**src/rtl/qram_arbiter_if.sv**
```systemverilog
// Requester and qram port bundle for qram_arbiter.
// The slave view belongs to the arbiter; the master view belongs to the clients and the memory.
interface qram_arbiter_if #(
  parameter int NUM_REQ = 4,
  parameter int AW      = 32,
  parameter int DW      = 32
);
  logic [NUM_REQ-1:0]    req_valid;
  logic [NUM_REQ-1:0]    req_we;
  logic [NUM_REQ*AW-1:0] req_addr;
  logic [NUM_REQ*DW-1:0] req_wdata;
  logic [NUM_REQ-1:0]    req_ready;
  logic [NUM_REQ-1:0]    rsp_valid;
  logic [NUM_REQ*DW-1:0] rsp_rdata;
  logic [AW-1:0]         mem_addr_1;
  logic [AW-1:0]         mem_addr_2;
  logic [AW-1:0]         mem_addr_3;
  logic [AW-1:0]         mem_addr_4;
  logic [DW-1:0]         mem_data_in_1;
  logic [DW-1:0]         mem_data_in_2;
  logic                  mem_store_1;
  logic                  mem_store_2;
  logic [DW-1:0]         mem_data_out_1;
  logic [DW-1:0]         mem_data_out_2;

  modport slave (
    input  req_valid, req_we, req_addr, req_wdata, mem_data_out_1, mem_data_out_2,
    output req_ready, rsp_valid, rsp_rdata,
    output mem_addr_1, mem_addr_2, mem_addr_3, mem_addr_4,
    output mem_data_in_1, mem_data_in_2, mem_store_1, mem_store_2
  );

  modport master (
    output req_valid, req_we, req_addr, req_wdata, mem_data_out_1, mem_data_out_2,
    input  req_ready, rsp_valid, rsp_rdata,
    input  mem_addr_1, mem_addr_2, mem_addr_3, mem_addr_4,
    input  mem_data_in_1, mem_data_in_2, mem_store_1, mem_store_2
  );
endinterface

```
**src/rtl/qram_arbiter.sv**
```systemverilog
// Round-robin arbiter sharing the two qram ports among NUM_REQ requesters,
// issuing up to two accesses per cycle and routing read data back by tag.
module qram_arbiter #(
  parameter int NUM_REQ = 4,
  parameter int MEM_LAT = 1,
  parameter int AW      = 32,
  parameter int DW      = 32
) (
  input  logic          clk,
  input  logic          rst_n,
  qram_arbiter_if.slave bus
);
  localparam int IW = (NUM_REQ > 1) ? $clog2(NUM_REQ) : 1;
  localparam int SW = IW + 1;

  logic [AW-1:0] addr  [NUM_REQ];
  logic [DW-1:0] wdata [NUM_REQ];

  for (genvar g = 0; g < NUM_REQ; g++) begin : g_unpack
    assign addr[g]  = bus.req_addr[g*AW +: AW];
    assign wdata[g] = bus.req_wdata[g*DW +: DW];
  end

  logic [IW-1:0]      rr_ptr;
  logic [IW-1:0]      next_ptr;
  logic [IW-1:0]      last_idx;
  logic [IW-1:0]      cand;
  logic [SW-1:0]      sum;
  logic               gnt_x_vld;
  logic               gnt_y_vld;
  logic [IW-1:0]      gnt_x_idx;
  logic [IW-1:0]      gnt_y_idx;
  logic [NUM_REQ-1:0] ready;
  logic               we_x;
  logic               we_y;

  // Two reads of one address may share a cycle; anything involving a write may not.
  function automatic logic conflict(input logic [AW-1:0] a0, input logic we0,
                                    input logic [AW-1:0] a1, input logic we1);
    return (a0 == a1) && (we0 || we1);
  endfunction

  always_comb begin
    gnt_x_vld = 1'b0;
    gnt_y_vld = 1'b0;
    gnt_x_idx = '0;
    gnt_y_idx = '0;
    sum       = '0;
    cand      = '0;
    ready     = '0;
    for (int k = 0; k < NUM_REQ; k++) begin
      sum = {1'b0, rr_ptr} + SW'(k);
      if (sum >= SW'(NUM_REQ)) sum = sum - SW'(NUM_REQ);
      cand = sum[IW-1:0];
      if (rst_n && bus.req_valid[cand]) begin
        if (!gnt_x_vld) begin
          gnt_x_vld = 1'b1;
          gnt_x_idx = cand;
        end else if (!gnt_y_vld &&
                     !conflict(addr[gnt_x_idx], bus.req_we[gnt_x_idx], addr[cand], bus.req_we[cand])) begin
          gnt_y_vld = 1'b1;
          gnt_y_idx = cand;
        end
      end
    end
    if (gnt_x_vld) ready[gnt_x_idx] = 1'b1;
    if (gnt_y_vld) ready[gnt_y_idx] = 1'b1;
    last_idx = gnt_y_vld ? gnt_y_idx : gnt_x_idx;
    next_ptr = (last_idx == IW'(NUM_REQ-1)) ? '0 : last_idx + 1'b1;
  end

  assign bus.req_ready = ready;
  assign we_x          = bus.req_we[gnt_x_idx];
  assign we_y          = bus.req_we[gnt_y_idx];

  always_ff @(posedge clk) begin
    if (!rst_n)         rr_ptr <= '0;
    else if (gnt_x_vld) rr_ptr <= next_ptr;
  end

  // Stage p0: qram port drive, one cycle per accepted access.
  logic [1:0]    rd_vld_p0;
  logic [IW-1:0] rd_idx_p0 [2];

  always_ff @(posedge clk) begin
    if (!rst_n) begin
      bus.mem_store_1   <= 1'b0;
      bus.mem_addr_1    <= '0;
      bus.mem_data_in_1 <= '0;
      bus.mem_addr_3    <= '0;
      bus.mem_store_2   <= 1'b0;
      bus.mem_addr_2    <= '0;
      bus.mem_data_in_2 <= '0;
      bus.mem_addr_4    <= '0;
      rd_vld_p0         <= '0;
    end else begin
      bus.mem_store_1   <= gnt_x_vld && we_x;
      bus.mem_addr_1    <= (gnt_x_vld && we_x)  ? addr[gnt_x_idx]  : '0;
      bus.mem_data_in_1 <= (gnt_x_vld && we_x)  ? wdata[gnt_x_idx] : '0;
      bus.mem_addr_3    <= (gnt_x_vld && !we_x) ? addr[gnt_x_idx]  : '0;
      bus.mem_store_2   <= gnt_y_vld && we_y;
      bus.mem_addr_2    <= (gnt_y_vld && we_y)  ? addr[gnt_y_idx]  : '0;
      bus.mem_data_in_2 <= (gnt_y_vld && we_y)  ? wdata[gnt_y_idx] : '0;
      bus.mem_addr_4    <= (gnt_y_vld && !we_y) ? addr[gnt_y_idx]  : '0;
      rd_vld_p0         <= {gnt_y_vld && !we_y, gnt_x_vld && !we_x};
    end
  end

  always_ff @(posedge clk) begin
    rd_idx_p0[0] <= gnt_x_idx;
    rd_idx_p0[1] <= gnt_y_idx;
  end

  // Stage p1: read tags wait out the qram latency, one entry per cycle of MEM_LAT.
  logic [1:0]    rd_vld_p1 [MEM_LAT];
  logic [IW-1:0] rd_idx_p1 [MEM_LAT][2];

  always_ff @(posedge clk) begin
    if (!rst_n) begin
      for (int s = 0; s < MEM_LAT; s++) rd_vld_p1[s] <= '0;
    end else begin
      rd_vld_p1[0] <= rd_vld_p0;
      for (int s = 1; s < MEM_LAT; s++) rd_vld_p1[s] <= rd_vld_p1[s-1];
    end
  end

  always_ff @(posedge clk) begin
    rd_idx_p1[0] <= rd_idx_p0;
    for (int s = 1; s < MEM_LAT; s++) rd_idx_p1[s] <= rd_idx_p1[s-1];
  end

  // Stage p2: per-requester response registers; data holds between strobes.
  for (genvar g = 0; g < NUM_REQ; g++) begin : g_rsp
    logic          hit_x;
    logic          hit_y;
    logic          vld_p2;
    logic [DW-1:0] data_p2;

    assign hit_x = rd_vld_p1[MEM_LAT-1][0] && (rd_idx_p1[MEM_LAT-1][0] == IW'(g));
    assign hit_y = rd_vld_p1[MEM_LAT-1][1] && (rd_idx_p1[MEM_LAT-1][1] == IW'(g));

    always_ff @(posedge clk) begin
      if (!rst_n) begin
        vld_p2  <= 1'b0;
        data_p2 <= '0;
      end else begin
        vld_p2 <= hit_x || hit_y;
        if (hit_x)      data_p2 <= bus.mem_data_out_1;
        else if (hit_y) data_p2 <= bus.mem_data_out_2;
      end
    end

    assign bus.rsp_valid[g]            = vld_p2;
    assign bus.rsp_rdata[g*DW +: DW]   = data_p2;
  end
endmodule

```
**src/flat_wrapper.sv**
```systemverilog
// flat-port wrapper written by rule: the top's interface ports become plain ports
module qram_arbiter_flat 
#(
  parameter int NUM_REQ = 4,
  parameter int MEM_LAT = 1,
  parameter int AW      = 32,
  parameter int DW      = 32
)
  (clk, rst_n, bus_req_valid, bus_req_we, bus_req_addr, bus_req_wdata, bus_mem_data_out_1, bus_mem_data_out_2, bus_req_ready, bus_rsp_valid, bus_rsp_rdata, bus_mem_addr_1, bus_mem_addr_2, bus_mem_addr_3, bus_mem_addr_4, bus_mem_data_in_1, bus_mem_data_in_2, bus_mem_store_1, bus_mem_store_2);
  qram_arbiter_if #(.NUM_REQ(NUM_REQ), .AW(AW), .DW(DW)) bus_i ();
  input  logic clk;
  input  logic rst_n;
  input wire logic [$bits(bus_i.req_valid)-1:0] bus_req_valid;
  input wire logic [$bits(bus_i.req_we)-1:0] bus_req_we;
  input wire logic [$bits(bus_i.req_addr)-1:0] bus_req_addr;
  input wire logic [$bits(bus_i.req_wdata)-1:0] bus_req_wdata;
  input wire logic [$bits(bus_i.mem_data_out_1)-1:0] bus_mem_data_out_1;
  input wire logic [$bits(bus_i.mem_data_out_2)-1:0] bus_mem_data_out_2;
  output wire logic [$bits(bus_i.req_ready)-1:0] bus_req_ready;
  output wire logic [$bits(bus_i.rsp_valid)-1:0] bus_rsp_valid;
  output wire logic [$bits(bus_i.rsp_rdata)-1:0] bus_rsp_rdata;
  output wire logic [$bits(bus_i.mem_addr_1)-1:0] bus_mem_addr_1;
  output wire logic [$bits(bus_i.mem_addr_2)-1:0] bus_mem_addr_2;
  output wire logic [$bits(bus_i.mem_addr_3)-1:0] bus_mem_addr_3;
  output wire logic [$bits(bus_i.mem_addr_4)-1:0] bus_mem_addr_4;
  output wire logic [$bits(bus_i.mem_data_in_1)-1:0] bus_mem_data_in_1;
  output wire logic [$bits(bus_i.mem_data_in_2)-1:0] bus_mem_data_in_2;
  output wire logic [$bits(bus_i.mem_store_1)-1:0] bus_mem_store_1;
  output wire logic [$bits(bus_i.mem_store_2)-1:0] bus_mem_store_2;
  assign bus_i.req_valid = bus_req_valid;
  assign bus_i.req_we = bus_req_we;
  assign bus_i.req_addr = bus_req_addr;
  assign bus_i.req_wdata = bus_req_wdata;
  assign bus_i.mem_data_out_1 = bus_mem_data_out_1;
  assign bus_i.mem_data_out_2 = bus_mem_data_out_2;
  assign bus_req_ready = bus_i.req_ready;
  assign bus_rsp_valid = bus_i.rsp_valid;
  assign bus_rsp_rdata = bus_i.rsp_rdata;
  assign bus_mem_addr_1 = bus_i.mem_addr_1;
  assign bus_mem_addr_2 = bus_i.mem_addr_2;
  assign bus_mem_addr_3 = bus_i.mem_addr_3;
  assign bus_mem_addr_4 = bus_i.mem_addr_4;
  assign bus_mem_data_in_1 = bus_i.mem_data_in_1;
  assign bus_mem_data_in_2 = bus_i.mem_data_in_2;
  assign bus_mem_store_1 = bus_i.mem_store_1;
  assign bus_mem_store_2 = bus_i.mem_store_2;
  qram_arbiter #(.NUM_REQ(NUM_REQ), .MEM_LAT(MEM_LAT), .AW(AW), .DW(DW)) u_core (.clk(clk), .rst_n(rst_n), .bus(bus_i));
endmodule
```
**config.mk**
```make
export PLATFORM = ihp-sg13g2
export DESIGN_NAME = qram_arbiter_flat
export DESIGN_NICKNAME = d
export VERILOG_FILES = /design/src/rtl/qram_arbiter_if.sv /design/src/rtl/qram_arbiter.sv /design/src/flat_wrapper.sv
export SDC_FILE = /design/constraint.sdc
export NUM_CORES = 1
export LEC_CHECK = 0
export BUFFER_PORTS_ARGS = -buffer_cell sg13g2_buf_2
export CAP_MARGIN = 30
export CORE_MARGIN = 22
export CORE_UTILIZATION = 50
export DETAILED_ROUTE_END_ITERATION = 16
export PLACE_DENSITY_LB_ADDON = 0.15
export SLEW_MARGIN = 20
export SYNTH_ARGS = -nofsm -noshare
export SYNTH_HDL_FRONTEND = slang
export SYNTH_SLANG_ARGS = --single-unit
```
**constraint.sdc**
```tcl
create_clock -name clk -period 3.1 [get_ports clk]
set_clock_uncertainty 0.1 [all_clocks]
set_input_delay 0.155 -clock clk [delete_from_list [all_inputs] [get_ports clk]]
set_output_delay 0.155 -clock clk [all_outputs]
set_load 0.05 [all_outputs]
```
# Yosys cells after proc, flatten, opt, wreduce, memory -nomap -nowiden
# Memories as Yosys holds them, arrays and structs flattened.
# Cells that the tools add are included.
[totals] regBits=334 ram_bits=6 in_bits=330 out_inout_bits=330 word_cells=226 n_memories=2
[classes] addsub=8 n_lt_le_gt_ge=23 n_eq_ne=10 mux=107 bitwise=9 reduce_logical=47
[mem_list] memory="u_core.rd_idx_p1" words=1 word_bits=4 read_ports=1 rd_ports_with_merged_regs=0 write_ports=1 line="qram_arbiter.sv:116" text="logic [IW-1:0] rd_idx_p1 [MEM_LAT][2];"
[mem_list] memory="u_core.rd_vld_p1" words=1 word_bits=2 read_ports=1 rd_ports_with_merged_regs=0 write_ports=1 line="qram_arbiter.sv:115" text="logic [1:0] rd_vld_p1 [MEM_LAT];"
[ops] op="32-bit 2-to-1 mux" count=28
[ops] op="32-bit binary-select mux with 2-bit select" count=10
[ops] op="32-bit equality test" count=3
[ops] op="2-bit 2-to-1 mux" count=23
[ops] op="3-bit >= comparator, second input constant" count=11
[ops] op="1-bit 2-to-1 mux" count=30
[ops] op="2-bit by 3-bit less-than comparator with 1-bit output, second input constant" count=9
[ops] op="1-bit binary-select mux with 2-bit select" count=12
[ops] op="2-bit NOT with 3-bit output" count=8
[ops] op="1-bit logical AND" count=23
[ops] op="2-bit equality test, second input constant" count=5
[ops] op="4-bit 2-to-1 mux" count=2
[ops] op="2-bit AND reduction" count=4
[ops] op="2-bit nonzero test" count=4
[ops] op="2-bit by 1-bit subtractor with 2-bit output, second input constant" count=4
[ops] op="1-bit logical OR" count=7
[ops] op="2-bit by 2-bit adder with 3-bit output, second input constant" count=2
[ops] op="1-bit logical NOT" count=6
[ops] op="1-bit demux with 2-bit select" count=2
[ops] op="2-bit by 1-bit equality test with 1-bit output, second input constant" count=2
[ops] op="2-bit by 1-bit >= comparator with 1-bit output, second input constant" count=2
[ops] op="2-bit logical NOT" count=2
[ops] op="4-bit OR" count=1
[ops] op="2-bit by 1-bit adder with 3-bit output, second input constant" count=1
[ops] op="3 further kinds" count=3

# Logic depth before layout (Yosys ltp)
# Gate-level depths: netlist of the first run.
[logic_depth] ltp_word=31 ltp_mapped=27 mapped_depth_nobuf=16

# Worst setup path after synthesis of the first run
# OpenSTA, ideal clock, no wires.
[synth_path] kind="register to output" from="register u_core.rr_ptr[0]" to="output bus_req_ready[0]" arrival_ns=2.821 required_time_ns=2.845 slack_ns=0.024 stages_incl_launch_ff=21 path_buffers=9 path_cell_list="dfrbpq_1 buf_8 mux2_1 buf_8 a22oi_1 buf_8 nand2b_2 buf_4 a22oi_1 buf_8 buf_8 mux4_1 xor2_1 nor4_1 nand4_1 nor4_2 o21ai_1 buf_4 buf_16 buf_2 o21ai_1"
[synth_between] elab_chain_len=31 word_cells_on_any_way=120 classes_between="7 x add/sub; 8 x order compare; 3 x eq/ne; 77 x mux; 7 x bitwise; 18 x reduce/logical"
[synth_lines] element="from (decl)" line="qram_arbiter.sv:24" text="logic [IW-1:0] rr_ptr;"
[synth_lines] element="from (signal assigned)" line="qram_arbiter.sv:78" text="else if (gnt_x_vld) rr_ptr <= next_ptr;"
[synth_lines] element="2-bit by 3-bit >= comparator with 1-bit output or 2-bit by 1-bit subtractor with 2-bit output (tied branches)" line="qram_arbiter.sv:53" text="if (sum >= SW'(NUM_REQ)) sum = sum - SW'(NUM_REQ);"
[synth_lines] element="2-bit 2-to-1 mux" line="qram_arbiter.sv:53"
[synth_lines] element="1-bit binary-select mux with 2-bit select" line="qram_arbiter.sv:55" text="if (rst_n && bus.req_valid[cand]) begin"
[synth_lines] element="1-bit 2-to-1 mux (not written as such)" line="qram_arbiter.sv:55"
[synth_lines] element="1-bit logical AND" line="qram_arbiter.sv:55"
[synth_lines] element="2-bit 2-to-1 mux" line="qram_arbiter.sv:55"
[synth_lines] element="2-bit NOT with 3-bit output (not written as such)" line="qram_arbiter.sv:60" text="!conflict(addr[gnt_x_idx], bus.req_we[gnt_x_idx], addr[cand], bus.req_we[cand])) begin"
[synth_lines] element="32-bit binary-select mux with 2-bit select" line="qram_arbiter.sv:60"
[synth_lines] element="(+16 left out)"
[synth_lines] element="2-bit 2-to-1 mux (*)" line="qram_arbiter.sv:55"
[synth_lines] element="net u_core.gnt_y_idx[1]" line="qram_arbiter.sv:32" text="logic [IW-1:0] gnt_y_idx;"
[synth_lines] element="2-bit by 3-bit less-than comparator with 1-bit output (not written as such) or 2-bit by 1-bit >= comparator with 1-bit output (tied branches)" line="qram_arbiter.sv:67" text="if (gnt_y_vld) ready[gnt_y_idx] = 1'b1;"
[synth_lines] element="1-bit logical AND (not written as such)" line="qram_arbiter.sv:67"
[synth_lines] element="1-bit 2-to-1 mux (not written as such)" line="qram_arbiter.sv:67"
[synth_lines] element="1-bit demux with 2-bit select (*)" line="qram_arbiter.sv:67"
[synth_lines] element="4-bit OR (no source line) (*)"
[synth_lines] element="4-bit 2-to-1 mux (*)" line="qram_arbiter.sv:67"
[synth_lines] element="to (decl)" line="flat_wrapper.sv:19" text="output wire logic [$bits(bus_i.req_ready)-1:0] bus_req_ready;"
# The timed path passes the listed nets; every way through them passes the cells marked *. The select of a mux whose other input is x is not followed.

# Worst setup path in the final report of the first run
[layout_path] from="register u_core.rr_ptr[0]" to="register u_core.bus.mem_data_in_2[20] (netlist name)"
[layout_between] elab_chain_len=29 word_cells_on_any_way=112 classes_between="7 x add/sub; 4 x order compare; 3 x eq/ne; 73 x mux; 7 x bitwise; 18 x reduce/logical"
[layout_lines] element="2-bit by 3-bit >= comparator with 1-bit output or 2-bit by 1-bit subtractor with 2-bit output (tied branches)" line="qram_arbiter.sv:53"
[layout_lines] element="2-bit 2-to-1 mux" line="qram_arbiter.sv:53"
[layout_lines] element="1-bit binary-select mux with 2-bit select" line="qram_arbiter.sv:55"
[layout_lines] element="1-bit 2-to-1 mux (not written as such)" line="qram_arbiter.sv:55"
[layout_lines] element="1-bit logical AND" line="qram_arbiter.sv:55"
[layout_lines] element="2-bit 2-to-1 mux" line="qram_arbiter.sv:55"
[layout_lines] element="2-bit NOT with 3-bit output (not written as such)" line="qram_arbiter.sv:60"
[layout_lines] element="32-bit binary-select mux with 2-bit select" line="qram_arbiter.sv:60"
[layout_lines] element="(+13 left out)"
[layout_lines] element="1-bit logical AND" line="qram_arbiter.sv:59" text="end else if (!gnt_y_vld &&"
[layout_lines] element="2-bit 2-to-1 mux" line="qram_arbiter.sv:59"
[layout_lines] element="2-bit 2-to-1 mux" line="qram_arbiter.sv:56" text="if (!gnt_x_vld) begin"
[layout_lines] element="2-bit 2-to-1 mux" line="qram_arbiter.sv:55"
[layout_lines] element="1-bit binary-select mux with 2-bit select or 2-bit NOT with 3-bit output (tied branches)" line="qram_arbiter.sv:74, qram_arbiter.sv:103"
[layout_lines] element="1-bit 2-to-1 mux (not written as such) or 32-bit binary-select mux with 2-bit select (tied branches)" line="qram_arbiter.sv:74, qram_arbiter.sv:103"
[layout_lines] element="1-bit logical AND or 32-bit 2-to-1 mux (tied branches)" line="qram_arbiter.sv:103" text="bus.mem_data_in_2 <= (gnt_y_vld && we_y) ? wdata[gnt_y_idx] : '0;"
[layout_lines] element="2-bit AND reduction (no source line) or 32-bit 2-to-1 mux (tied branches)"
# Several ways; a longest one is shown, not always the timed one. The select of a mux whose other input is x is not followed.
# A chain may end at the register's enable or synchronous reset.

==> impl_metrics.json, run 1 <==
{
  "routed_wl_mm": 158,
  "dp_hpwl_mm": 130,
  "syn-cell-area_um2": 47200,
  "initial_utilization_pct": 50.3,
  "worst_slack_ns": -0.531,
  "synth_compound_area_share_pct": 11.3,
  "ir_drop_mv": 7.20,
  "final_cell_area_um2": 62300,
  "cp_max_fo": 8,
  "failed_checks": "setup timing",
  "synth_top_area_cell": "dfrbpq_1",
  "cts_tree": "done",
  "cp.required_ns": 3.18,
  "wl_metal4_mm": 12.4,
  "wl_metal3_mm": 70.2,
  "metal2_length_mm": 74.4,
  "drt_first_pass_iters": 5,
  "finalHoldViolations": 0,
  "synth_seq_cells": 340,
  "arrival_ns": 3.71,
  "drv_slew": 0,
  "cts_buffer_depth": 3,
  "drt_first_iter_violations": 2416,
  "hp-start": "bus_mem_data_out_2[28]",
  "antenna_found_initial": 0,
  "ctsRootBufferMaster": "buf_16",
  "wl_per_cell_um": 37.1,
  "final_antenna_net_count": 0,
  "netlist.area_leader.share_pct": 35.3,
  "reg2reg_from": "u_core.rr_ptr[0]$_SDFFE_PN0P_",
  "ys_seq_area_share_pct": 35.3,
  "synth_most_common_cell": "dfrbpq_1",
  "h-tree-depth": 3,
  "reg2reg_depth": 24,
  "rrSetupSlack_ns": -0.53,
  "top_layer_used": "Metal5",
  "dr_total_vias": 27600,
  "maxCapViolations": 0,
  "final_nets": 4585,
  "io_pins": 660,
  "crit_type": "flop to flop",
  "grt_pass1_vias": 26400,
  "core_area_um2": 93900,
  "drv_fanout": 0,
  "rsz0062_at_grt": "yes",
  "setup_violations": 105,
  "synth_cells": 2873,
  "yosys_warnings": 1,
  "drc": 0,
  "tns_ns": -49.64,
  "cts_made_buffers": 52,
  "r2r-end": "u_core.bus.mem_data_in_2[20]$_SDFF_PN0_",
  "n_fill_cell": 4700,
  "yosysUniqueCellTypes": 40,
  "synth-simple-area-share_pct": 21.5,
  "placement.io_buffers": 659,
  "cts_sinks": 340,
  "drive_above_1_share_pct": 25.3,
  "synth.area.top_cells": "dfrbpq_1 (35%), mux4_1 (13%), mux2_1 (7.0%)",
  "hold_end": "u_core.g_rsp[2].data_p2[28]$_SDFFE_PN0P_",
  "die_area_um2": 123000,
  "synth-xor-area-share_pct": 1.63,
  "vias_per_cell": 6.47,
  "powerDensity_nw_per_um2": 438,
  "cp-start-kind": "flop",
  "fmax_mhz": 275,
  "clkLatencyLatePin_ns": 0.30,
  "relSlewSlack_pct": 81.8,
  "status": "finished with violations",
  "max_slew.worst_pin.slew_ns": 0.457,
  "ys_top_cells_by_count": "dfrbpq_1 (340), nand2_1 (274), buf_1 (262)",
  "ys.flop_type": "dfrbpq_1",
  "nWellTaps": 0,
  "grtUsageTotal_pct": 15.9,
  "hold_class": "primary input to flop",
  "leakage_nw": 2430,
  "cts.reportedPaths.clkPinSlew_ns": 0.03,
  "dpl-instance-area_um2": 57700,
  "grt_pass1_wl_mm": 221,
  "synth_comb_area_leader": "simple AND/OR/NAND/NOR gates",
  "fin_crit_ns": 3.63,
  "synthMuxAreaShare_pct": 19.9,
  "hold_depth": 5,
  "end_kind": "flop",
  "grt_overflow": 0,
  "finalCritPeriodShare_pct": 117,
  "area_growth_pct": 32.0,
  "die_h_um": 351,
  "place.gp.congestion": 0.649,
  "syn_avg_cell_area_um2": 16.4,
  "dieWidth_um": 351,
  "grt_max_degree": 9,
  "antenna_cells": 0,
  "fp-row-count": 81
}
-- through the flow --
| step | hold WS (ns) | std cells | utilization (%) | worst slack, ns | power (mW) |
|---|---|---|---|---|---|
| after global placement | 0.0853 | 4120 | 61.4 | -0.617 | 22.0 |
| after CTS | 0.000379 | 4244 | 65.9 | -0.454 | 26.9 |
| final | 0.0530 | 4260 | 66.3 | -0.531 | 27.3 |
| after detailed placement | 0.0842 | 4120 | 61.4 | -0.621 | 22.2 |
| after floorplan | 0.0836 | 3212 | - | 0.0239 | 18.0 |
| after global routing | 0.00808 | 4260 | 66.3 | -0.712 | 28.2 |
-- critical path, cell delays in order, from the launching register on --
cell and delay [ns]:
dfrbpq_2 0.21, buf_2 0.12, buf_1 0.20, and2_1 0.17, a22oi_1 0.11, buf_4 0.12, buf_4 0.08, a221oi_1 0.16
xnor2_1 0.21, buf_2 0.13, nand4_1 0.10, or3_1 0.20, or4_1 0.24, nand3b_1 0.11, nand3_1 0.10, or2_1 0.13
o21ai_1 0.10, buf_4 0.13, buf_4 0.11, mux2_1 0.17, a22oi_1 0.11, buf_8 0.16, buf_2 0.11, buf_8 0.09
nor2b_2 0.03
-- cell families (layout without fill, tap and decap cells) --
logic type,count (synthesis),count (layout)
muxes,343,343
and+or+nand+nor,1109,1109
xor gates and xnor gates,53,53
AOI/OAI and AO/OA,534,534
other,1,340
DFF,340,340
buffers and inverters,493,1541
-- layout make-up --
cell class	count	area [um2]	area share, %
clock inverter	1	5.44	0.00874
tie	340	2470	3.96
inverter	86	475	0.763
clock buffer	58	2610	4.19
timing repair buffer	1396	14300	22.9
sequential	340	16700	26.7
multi-input combinational	2039	25800	41.4
-- flip-flops by register name, indices dropped and copies added (netlist names) --
signal and cells:
u_core.rr_ptr 2, u_core.bus.mem_data_in_1 32, u_core.rd_vld_p0 2, u_core.bus.mem_addr_1 32
u_core.bus.mem_data_in_2 32, u_core.g_rsp.data_p2 128, u_core.rd_vld_p1 2, u_core.bus.mem_store_2 1
u_core.rd_idx_p1 4, u_core.bus.mem_addr_3 32, u_core.bus.mem_store_1 1, u_core.bus.mem_addr_2 32
u_core.rd_idx_p0 4, u_core.g_rsp.vld_p2 4, u_core.bus.mem_addr_4 32
-- how the worst max path moves through the flow --
stage	from	to	slack [ns]	depth (start not counted)
after global routing	u_core.rr_ptr[0]$_SDFFE_PN0P_	bus_req_ready[1]	-0.71	23
after global placement	u_core.rr_ptr[0]$_SDFFE_PN0P_	u_core.bus.mem_data_in_2[28]$_SDFF_PN0_	-0.62	22
after CTS	u_core.rr_ptr[0]$_SDFFE_PN0P_	bus_req_ready[1]	-0.45	23
after detailed placement	u_core.rr_ptr[0]$_SDFFE_PN0P_	u_core.bus.mem_data_in_2[28]$_SDFF_PN0_	-0.62	21
after floorplan	u_core.rr_ptr[0]$_SDFFE_PN0P_	bus_req_ready[0]	0.02	20
final	u_core.rr_ptr[0]$_SDFFE_PN0P_	u_core.bus.mem_data_in_2[20]$_SDFF_PN0_	-0.53	24
-- power breakdown --
part | switching, mW | total [mW] | internal (mW)
clock network | 1.38 | 4.08 | 2.70
registers | 0.321 | 7.92 | 7.60
logic | 7.91 | 15.3 | 7.38
-- layer usage --
layer   track usage (%)  vias up
Metal5            0.105        -
Metal4             1.51       69
Metal3             25.5     1633
Metal2             38.0    12900
Metal1                -    13000
-- cells in the final DEF (no fill, tap or decap), types with 3 or more instances in the layout --
cell and n:
buf_16 83, a22oi_1 26, or2_1 8, and2_1 38, mux2_1 183, nand3b_1 4
dfrbpq_1 339, dlygate4sd3_1 43, nor3_1 64, o21ai_1 171, inv_1 85, nand3_1 135
nor2b_2 86, nor4_2 8, buf_2 772, xnor2_1 33, mux4_1 160, buf_8 64
a21o_1 13, buf_4 49, nor2b_1 130, a221oi_1 77, nand2_1 273, or3_1 33
a21oi_1 244, nor4_1 16, or4_1 4, nand4_1 28, a21oi_2 3, nor2_1 160
nand2b_1 52, and4_1 30, buf_1 443, tiehi 340, xor2_1 20, and3_1 29
-- repair_timing --
| item | in CTS | in global routing |
|---|---|---|
| endpoints found under the setup margin | 106 | 106 |
| setup buffers | 27 | 16 |
| pin swaps | 39 | 20 |
| gates resized for setup | 86 | 38 |
| endpoints found under the hold margin | 127 | 1 |
| hold buffers | 42 | 1 |
Note: power is estimated with default switching activity, not from simulation.
==> inputs of run 2 (changes only) <==
- clock period: 3.1 -> 4.2 ns (I/O delays scaled with it)
==> run 2 against run 1 <==
Compared with the run above: the run now ends clean; count of clock-buffer cells in the layout unchanged; combinational power down 36%; global-route usage decreased by 0.52 points; critical path type is now flop to primary output; highest routed layer unchanged.
==> impl_metrics.json, run 2 (synthesized netlist as in run 1, its figures left out) <==
{
  "reg2reg_depth": 22,
  "drv_fanout": 0,
  "final_cells": 3953,
  "powerDensity_nw_per_um2": 323,
  "dp_slack_ns": -0.261,
  "finalCritPeriodShare_pct": 95.2,
  "largest_register_ffs": 128,
  "dp_hpwl_mm": 127,
  "cp.depth": 21,
  "routed_wl_mm": 153,
  "grt_pass1_wl_mm": 214,
  "nWellTaps": 0,
  "arrival_ns": 3.69,
  "die_area_um2": 123000,
  "wl_per_cell_um": 38.7,
  "drive_above_1_share_pct": 22.9,
  "cts_sinks": 340,
  "dr_total_vias": 26100,
  "clkLatencyLatePin_ns": 0.29,
  "max_slew.worst_pin.slew_ns": 0.441,
  "relSlewSlack_pct": 82.4,
  "end_kind": "primary output",
  "mostFrequentLayoutCells": "buf_2 (710), tiehi (340), dfrbpq_1 (339), buf_1 (318), nand2_1 (274)",
  "tns_ns": 0,
  "placement.io_buffers": 659,
  "grt_overflow": 0,
  "crit_buf_inv": 7,
  "n_fill_cell": 4957,
  "finalHoldViolations": 0,
  "final_nets": 4278,
  "maxCapViolations": 0,
  "dieWidth_um": 351,
  "h-tree-depth": 3,
  "wl_metal4_mm": 12.5,
  "whs_ns": 0.0636,
  "fp-row-count": 81,
  "metal2_length_mm": 70.0,
  "initial_utilization_pct": 50.3,
  "fin_crit_ns": 4.00,
  "place_inst": 3851,
  "core_area_um2": 93900,
  "final_antenna_net_count": 0,
  "leakage_nw": 2620,
  "die_h_um": 351,
  "fmax_mhz": 250,
  "crit_chain": "mux2_1 -> a22oi_1 -> buf_1 -> buf_1 -> nor2b_2 -> buf_1 -> nor2_1 -> buf_1 -> a221oi_1 -> xnor2_1 -> a22oi_1 -> nor4_1 -> nand4_1 -> nor4_2 -> buf_2 -> nor2_2 -> nor2b_2 -> inv_4 -> and2_1 -> a21o_1 -> buf_4",
  "final_common_cell": "buf_2",
  "cts_buffer_depth": 3,
  "cp_max_fo": 8,
  "drt_first_iter_violations": 2446,
  "max_stage_delay_ns": 0.27,
  "drv_slew": 0,
  "ctsRootBufferMaster": "buf_16",
  "setup_violations": 0,
  "grtUsageTotal_pct": 15.4,
  "wl_metal3_mm": 69.0,
  "grt_pass1_vias": 25300,
  "io_pins": 660,
  "hold_depth": 3,
  "cp.required_ns": 3.89,
  "drc": 0,
  "vias_per_cell": 6.61,
  "status": "complete, no violations",
  "cts_tree": "done",
  "ir_drop_mv": 7.42,
  "crit_family": "simple AND/OR/NAND/NOR gates",
  "cts.reportedPaths.clkPinSlew_ns": 0.03,
  "cpMaxStageDelayCell": "mux2_1",
  "drt_first_pass_iters": 5,
  "place.gp.congestion": 0.646,
  "crit_top_cell": "buf_1",
  "cp-start-kind": "flop",
  "antenna_found_initial": 1,
  "dpl-instance-area_um2": 54500,
  "cts_made_buffers": 52,
  "final_cell_area_um2": 57800,
  "grt_max_degree": 9,
  "worst_slack_ns": 0.202,
  "largest-register": "u_core.g_rsp.data_p2",
  "rsz0062_at_grt": "no",
  "antenna_cells": 0,
  "hold_class": "primary input to flop",
  "area_growth_pct": 22.5,
  "crit_type": "flop to primary output"
}
==> run 2: path summary, 6_finish.rpt <==
kind	start	slack, ns	to
setup / recovery	u_core.rr_ptr[0]$_SDFFE_PN0P_	0.20	bus_req_ready[3]
setup reg to reg	u_core.rr_ptr[0]$_SDFFE_PN0P_	0.23	u_core.bus.mem_data_in_2[28]$_SDFF_PN0_
hold reg to reg	u_core.rd_idx_p0[3]$_DFF_P_	0.08	u_core.rd_idx_p1[0][3]$_DFF_P_
hold / removal	bus_mem_data_out_1[26]	0.06	u_core.g_rsp[1].data_p2[26]$_SDFFE_PN0P_
==> run 2: where the power goes <==
group / internal [mW] / switching, mW / total [mW]
registers: 5.61 / 0.238 / 5.85
logic: 4.35 / 5.49 / 9.84
clock network: 1.99 / 1.01 / 3.00
total: 11.9 / 6.74 / 18.7
==> run 2: through the flow <==
stage,utilization (%),total power [mW]
after floorplan,-,13.3
after global placement,58.0,15.4
after detailed placement,58.0,15.5
after CTS,61.3,18.6
after global routing,61.6,19.3
final,61.6,18.7
==> run 2: what timing repair did <==
| item | 4_1_cts | 5_1_grt |
|---|---|---|
| resized for setup | 13 | 28 |
| endpoints found under the hold margin | 70 | 12 |
| setup buffers | 1 | 12 |
| pin swaps | 2 | 12 |
| endpoints found under the setup margin | 101 | 56 |
| hold buffers | 27 | 3 |
==> run 2: worst register-to-register path, stage delays in order, from the launching register on <==
cell,delay (ns)
dfrbpq_1,0.23
buf_2,0.15
buf_2,0.17
nor2b_2,0.15
buf_1,0.16
and3_2,0.19
buf_2,0.14
o21ai_1,0.13
and3_2,0.15
nor4_1,0.19
a22oi_1,0.17
nor4_2,0.24
buf_2,0.15
nand4_1,0.14
and2_1,0.14
or2_1,0.12
o21ai_1,0.16
buf_1,0.17
buf_4,0.16
buf_2,0.19
buf_2,0.20
mux4_1,0.17
nor2b_2,0.09
==> run 2: final cells by class <==
type | count | area, um2 | share of cell area, %
tie cells | 340 | 2470 | 4.27
clock buffers | 58 | 2610 | 4.51
repair buffers | 1089 | 9830 | 17.0
inverters | 86 | 475 | 0.822
multi-input cells | 2039 | 25800 | 44.6
clock inverters | 1 | 5.44 | 0.00942
flip-flops and latches | 340 | 16700 | 28.8
==> run 2: layer usage <==
| layer | vias up | GRT usage [%] | part of all wire (%) |
|---|---|---|---|
| Metal1 | 12300 | - | - |
| Metal4 | 70 | 1.74 | 8.2 |
| Metal5 | - | 0.363 | 0.85 |
| Metal2 | 12200 | 35.8 | 46 |
| Metal3 | 1571 | 25.0 | 45 |
==> inputs of run 3 (changes only) <==
- CORE_MARGIN: 22 -> unset
- CTS_BUF_LIST: unset -> sg13g2_buf_4
- GPL_TIMING_DRIVEN: unset -> 0
==> run 3 against run 2 <==
Compared with the run above: the run now ends with fanout limit, setup timing unresolved; utilization grew 7.1 points; worst hold slack gained 0.012 ns; cell area grew 10%; critical endpoint unchanged; largest power group unchanged; highest routed layer unchanged.
==> impl_metrics.json, run 3 (synthesized netlist as in run 1, its figures left out) <==
{
  "status": "finished with violations",
  "failed_checks": "fanout limit, setup timing",
  "p_int_mw": 12.0,
  "grtUsageTotal_pct": 21.0,
  "cts_made_buffers": 77,
  "final_antenna_net_count": 0,
  "die_area_um2": 117000,
  "nWellTaps": 0,
  "place.gp.congestion": 0.675,
  "whs_ns": 0.0755,
  "ctsRootBufferMaster": "buf_4",
  "worst_slack_ns": -0.236,
  "wl_per_cell_um": 44.5,
  "final_cells": 4410,
  "final_nets": 4709,
  "drive_above_1_share_pct": 22.4,
  "drv_slew": 0,
  "drv_fanout": 1,
  "area_growth_pct": 34.9,
  "maxCapViolations": 0,
  "finalHoldViolations": 0,
  "hold_class": "primary input to flop",
  "routed_wl_mm": 196,
  "drc": 0,
  "io_pins": 660,
  "finalCritPeriodShare_pct": 106,
  "dpl-instance-area_um2": 56200,
  "antenna_found_initial": 1,
  "fp-row-count": 80,
  "cts_sinks": 340,
  "rrSetupSlack_ns": -0.21,
  "r2r-end": "u_core.bus.mem_data_in_2[31]$_SDFF_PN0_",
  "core_area_um2": 92800,
  "final_cell_area_um2": 63700,
  "p_comb_share_pct": 62.8,
  "grt_pass1_vias": 28400,
  "cp.required_ns": 3.89,
  "reg2reg_from": "u_core.rr_ptr[1]$_SDFFE_PN0P_",
  "fin_crit_ns": 4.44,
  "dieWidth_um": 342,
  "metal2_length_mm": 83.4,
  "crit_type": "flop to primary output",
  "n_fill_cell": 4399,
  "rsz0062_at_grt": "yes",
  "relSlewSlack_pct": 79.2,
  "dp_slack_ns": -1.93,
  "pwr-share-seq_pct": 29.2,
  "cp-start-kind": "flop",
  "cts.reportedPaths.clkPinSlew_ns": 0.05,
  "cts_tree": "done",
  "ir_drop_mv": 6.56,
  "largest_register_ffs": 128,
  "switchingPower_mw": 7.76,
  "max_stage_delay_ns": 0.31,
  "clkPwrFrac_pct": 8.0,
  "arrival_ns": 4.13,
  "dp_hpwl_mm": 151,
  "placement.io_buffers": 528,
  "fmax_mhz": 225,
  "wl_metal4_mm": 30.7,
  "powerDensity_nw_per_um2": 311,
  "setup_violations": 24,
  "crit_family": "buffers and inverters",
  "antenna_cells": 0,
  "hold_depth": 3,
  "clkLatencyLatePin_ns": 0.48,
  "max_slew.worst_pin.slew_ns": 0.520,
  "die_h_um": 342,
  "h-tree-depth": 4,
  "drt_first_pass_iters": 5,
  "final_common_cell": "buf_2",
  "grt_pass1_wl_mm": 264,
  "power.share.switching_pct": 39.2,
  "dr_total_vias": 30900,
  "leakage_nw": 2310,
  "end_kind": "primary output",
  "vias_per_cell": 7.02,
  "wl_metal3_mm": 75.2,
  "cpMaxStageDelayCell": "buf_1",
  "mostFrequentLayoutCells": "buf_2 (632), buf_1 (439), tiehi (340), dfrbpq_1 (339), nand2_1 (271)",
  "hold_end": "u_core.bus.mem_addr_3[21]$_SDFF_PN0_",
  "place_inst": 3981,
  "grt_overflow": 0,
  "cts_buffer_depth": 3,
  "grt_max_degree": 17,
  "drt_first_iter_violations": 3598,
  "cp_max_fo": 8,
  "hp-start": "bus_req_addr[53]",
  "largest-register": "u_core.g_rsp.data_p2",
  "reg2reg_depth": 32,
  "initial_utilization_pct": 50.9,
  "crit_buf_inv": 13,
  "tns_ns": -1.66,
  "crit_top_cell": "buf_16"
}
## run 3: worst reg2reg max path: cells and delay by family (launching register included)
family / cells / stage delay, ns
AO/OA/AOI/OAI: 2 / 0.17
buffers and inverters: 18 / 2.15
flip-flops: 1 / 0.20
multiplexers: 1 / 0.27
AND/OR/NAND/NOR: 11 / 1.39
## run 3: repair_timing
item | CTS | global route
endpoints found under the setup margin | 206 | 102
pin swaps | 31 | 32
setup buffers | 33 | 30
gates resized for setup | 204 | 69
hold endpoints to repair | 206 | 10
hold buffers | 257 | 4
## run 3: layout make-up
cell class | instances | area (um2) | area share, %
multi-input combinational | 2039 | 25800 | 40.5
sequential | 340 | 16700 | 26.2
timing repair buffer | 1091 | 12500 | 19.6
buffer | 404 | 4480 | 7.04
tie | 340 | 2470 | 3.88
clock buffer | 81 | 1180 | 1.85
inverter | 86 | 481 | 0.755
clock inverter | 29 | 167 | 0.262
## run 3: worst max-delay path by stage
stage                                             start                                       to  slack [ns]  cells after the start
final                     u_core.rr_ptr[0]$_SDFFE_PN0P_                         bus_req_ready[3]       -0.24                     26
after global routing      u_core.rr_ptr[0]$_SDFFE_PN0P_                         bus_req_ready[3]       -0.33                     32
after CTS                 u_core.rr_ptr[0]$_SDFFE_PN0P_                         bus_req_ready[3]       -0.13                     29
after detailed placement  u_core.rr_ptr[0]$_SDFFE_PN0P_  u_core.bus.mem_data_in_2[29]$_SDFF_PN0_       -1.93                     32
after global placement    u_core.rr_ptr[1]$_SDFFE_PN0P_                         bus_req_ready[3]        0.08                     21
after floorplan           u_core.rr_ptr[0]$_SDFFE_PN0P_                         bus_req_ready[0]        1.07                     20
## run 3: power by group through the flow
stage	clock (mW)	sequential (mW)	combinational (mW)
final	1.58	5.78	12.4
after global routing	1.71	5.82	12.7
after CTS	1.56	5.77	11.7
after detailed placement	0	5.82	10.9
after global placement	0	5.81	10.3
after floorplan	0	7.04	6.25
## run 3: per-stage QoR
| step | power (mW) | util [%] |
|---|---|---|
| floorplan | 13.3 | - |
| global placement | 16.1 | 58.7 |
| detailed placement | 16.7 | 60.6 |
| CTS | 19.1 | 67.9 |
| global route | 20.3 | 68.6 |
| finish | 19.8 | 68.6 |
## run 3: metal layers
layer   track usage (%)  vias up  part of all wire (%)
Metal1                -    13200                     -
Metal3             29.6     2865                    38
Metal4             7.27      615                    16
Metal5             1.68        -                   3.6
Metal2             47.6    14200                    42
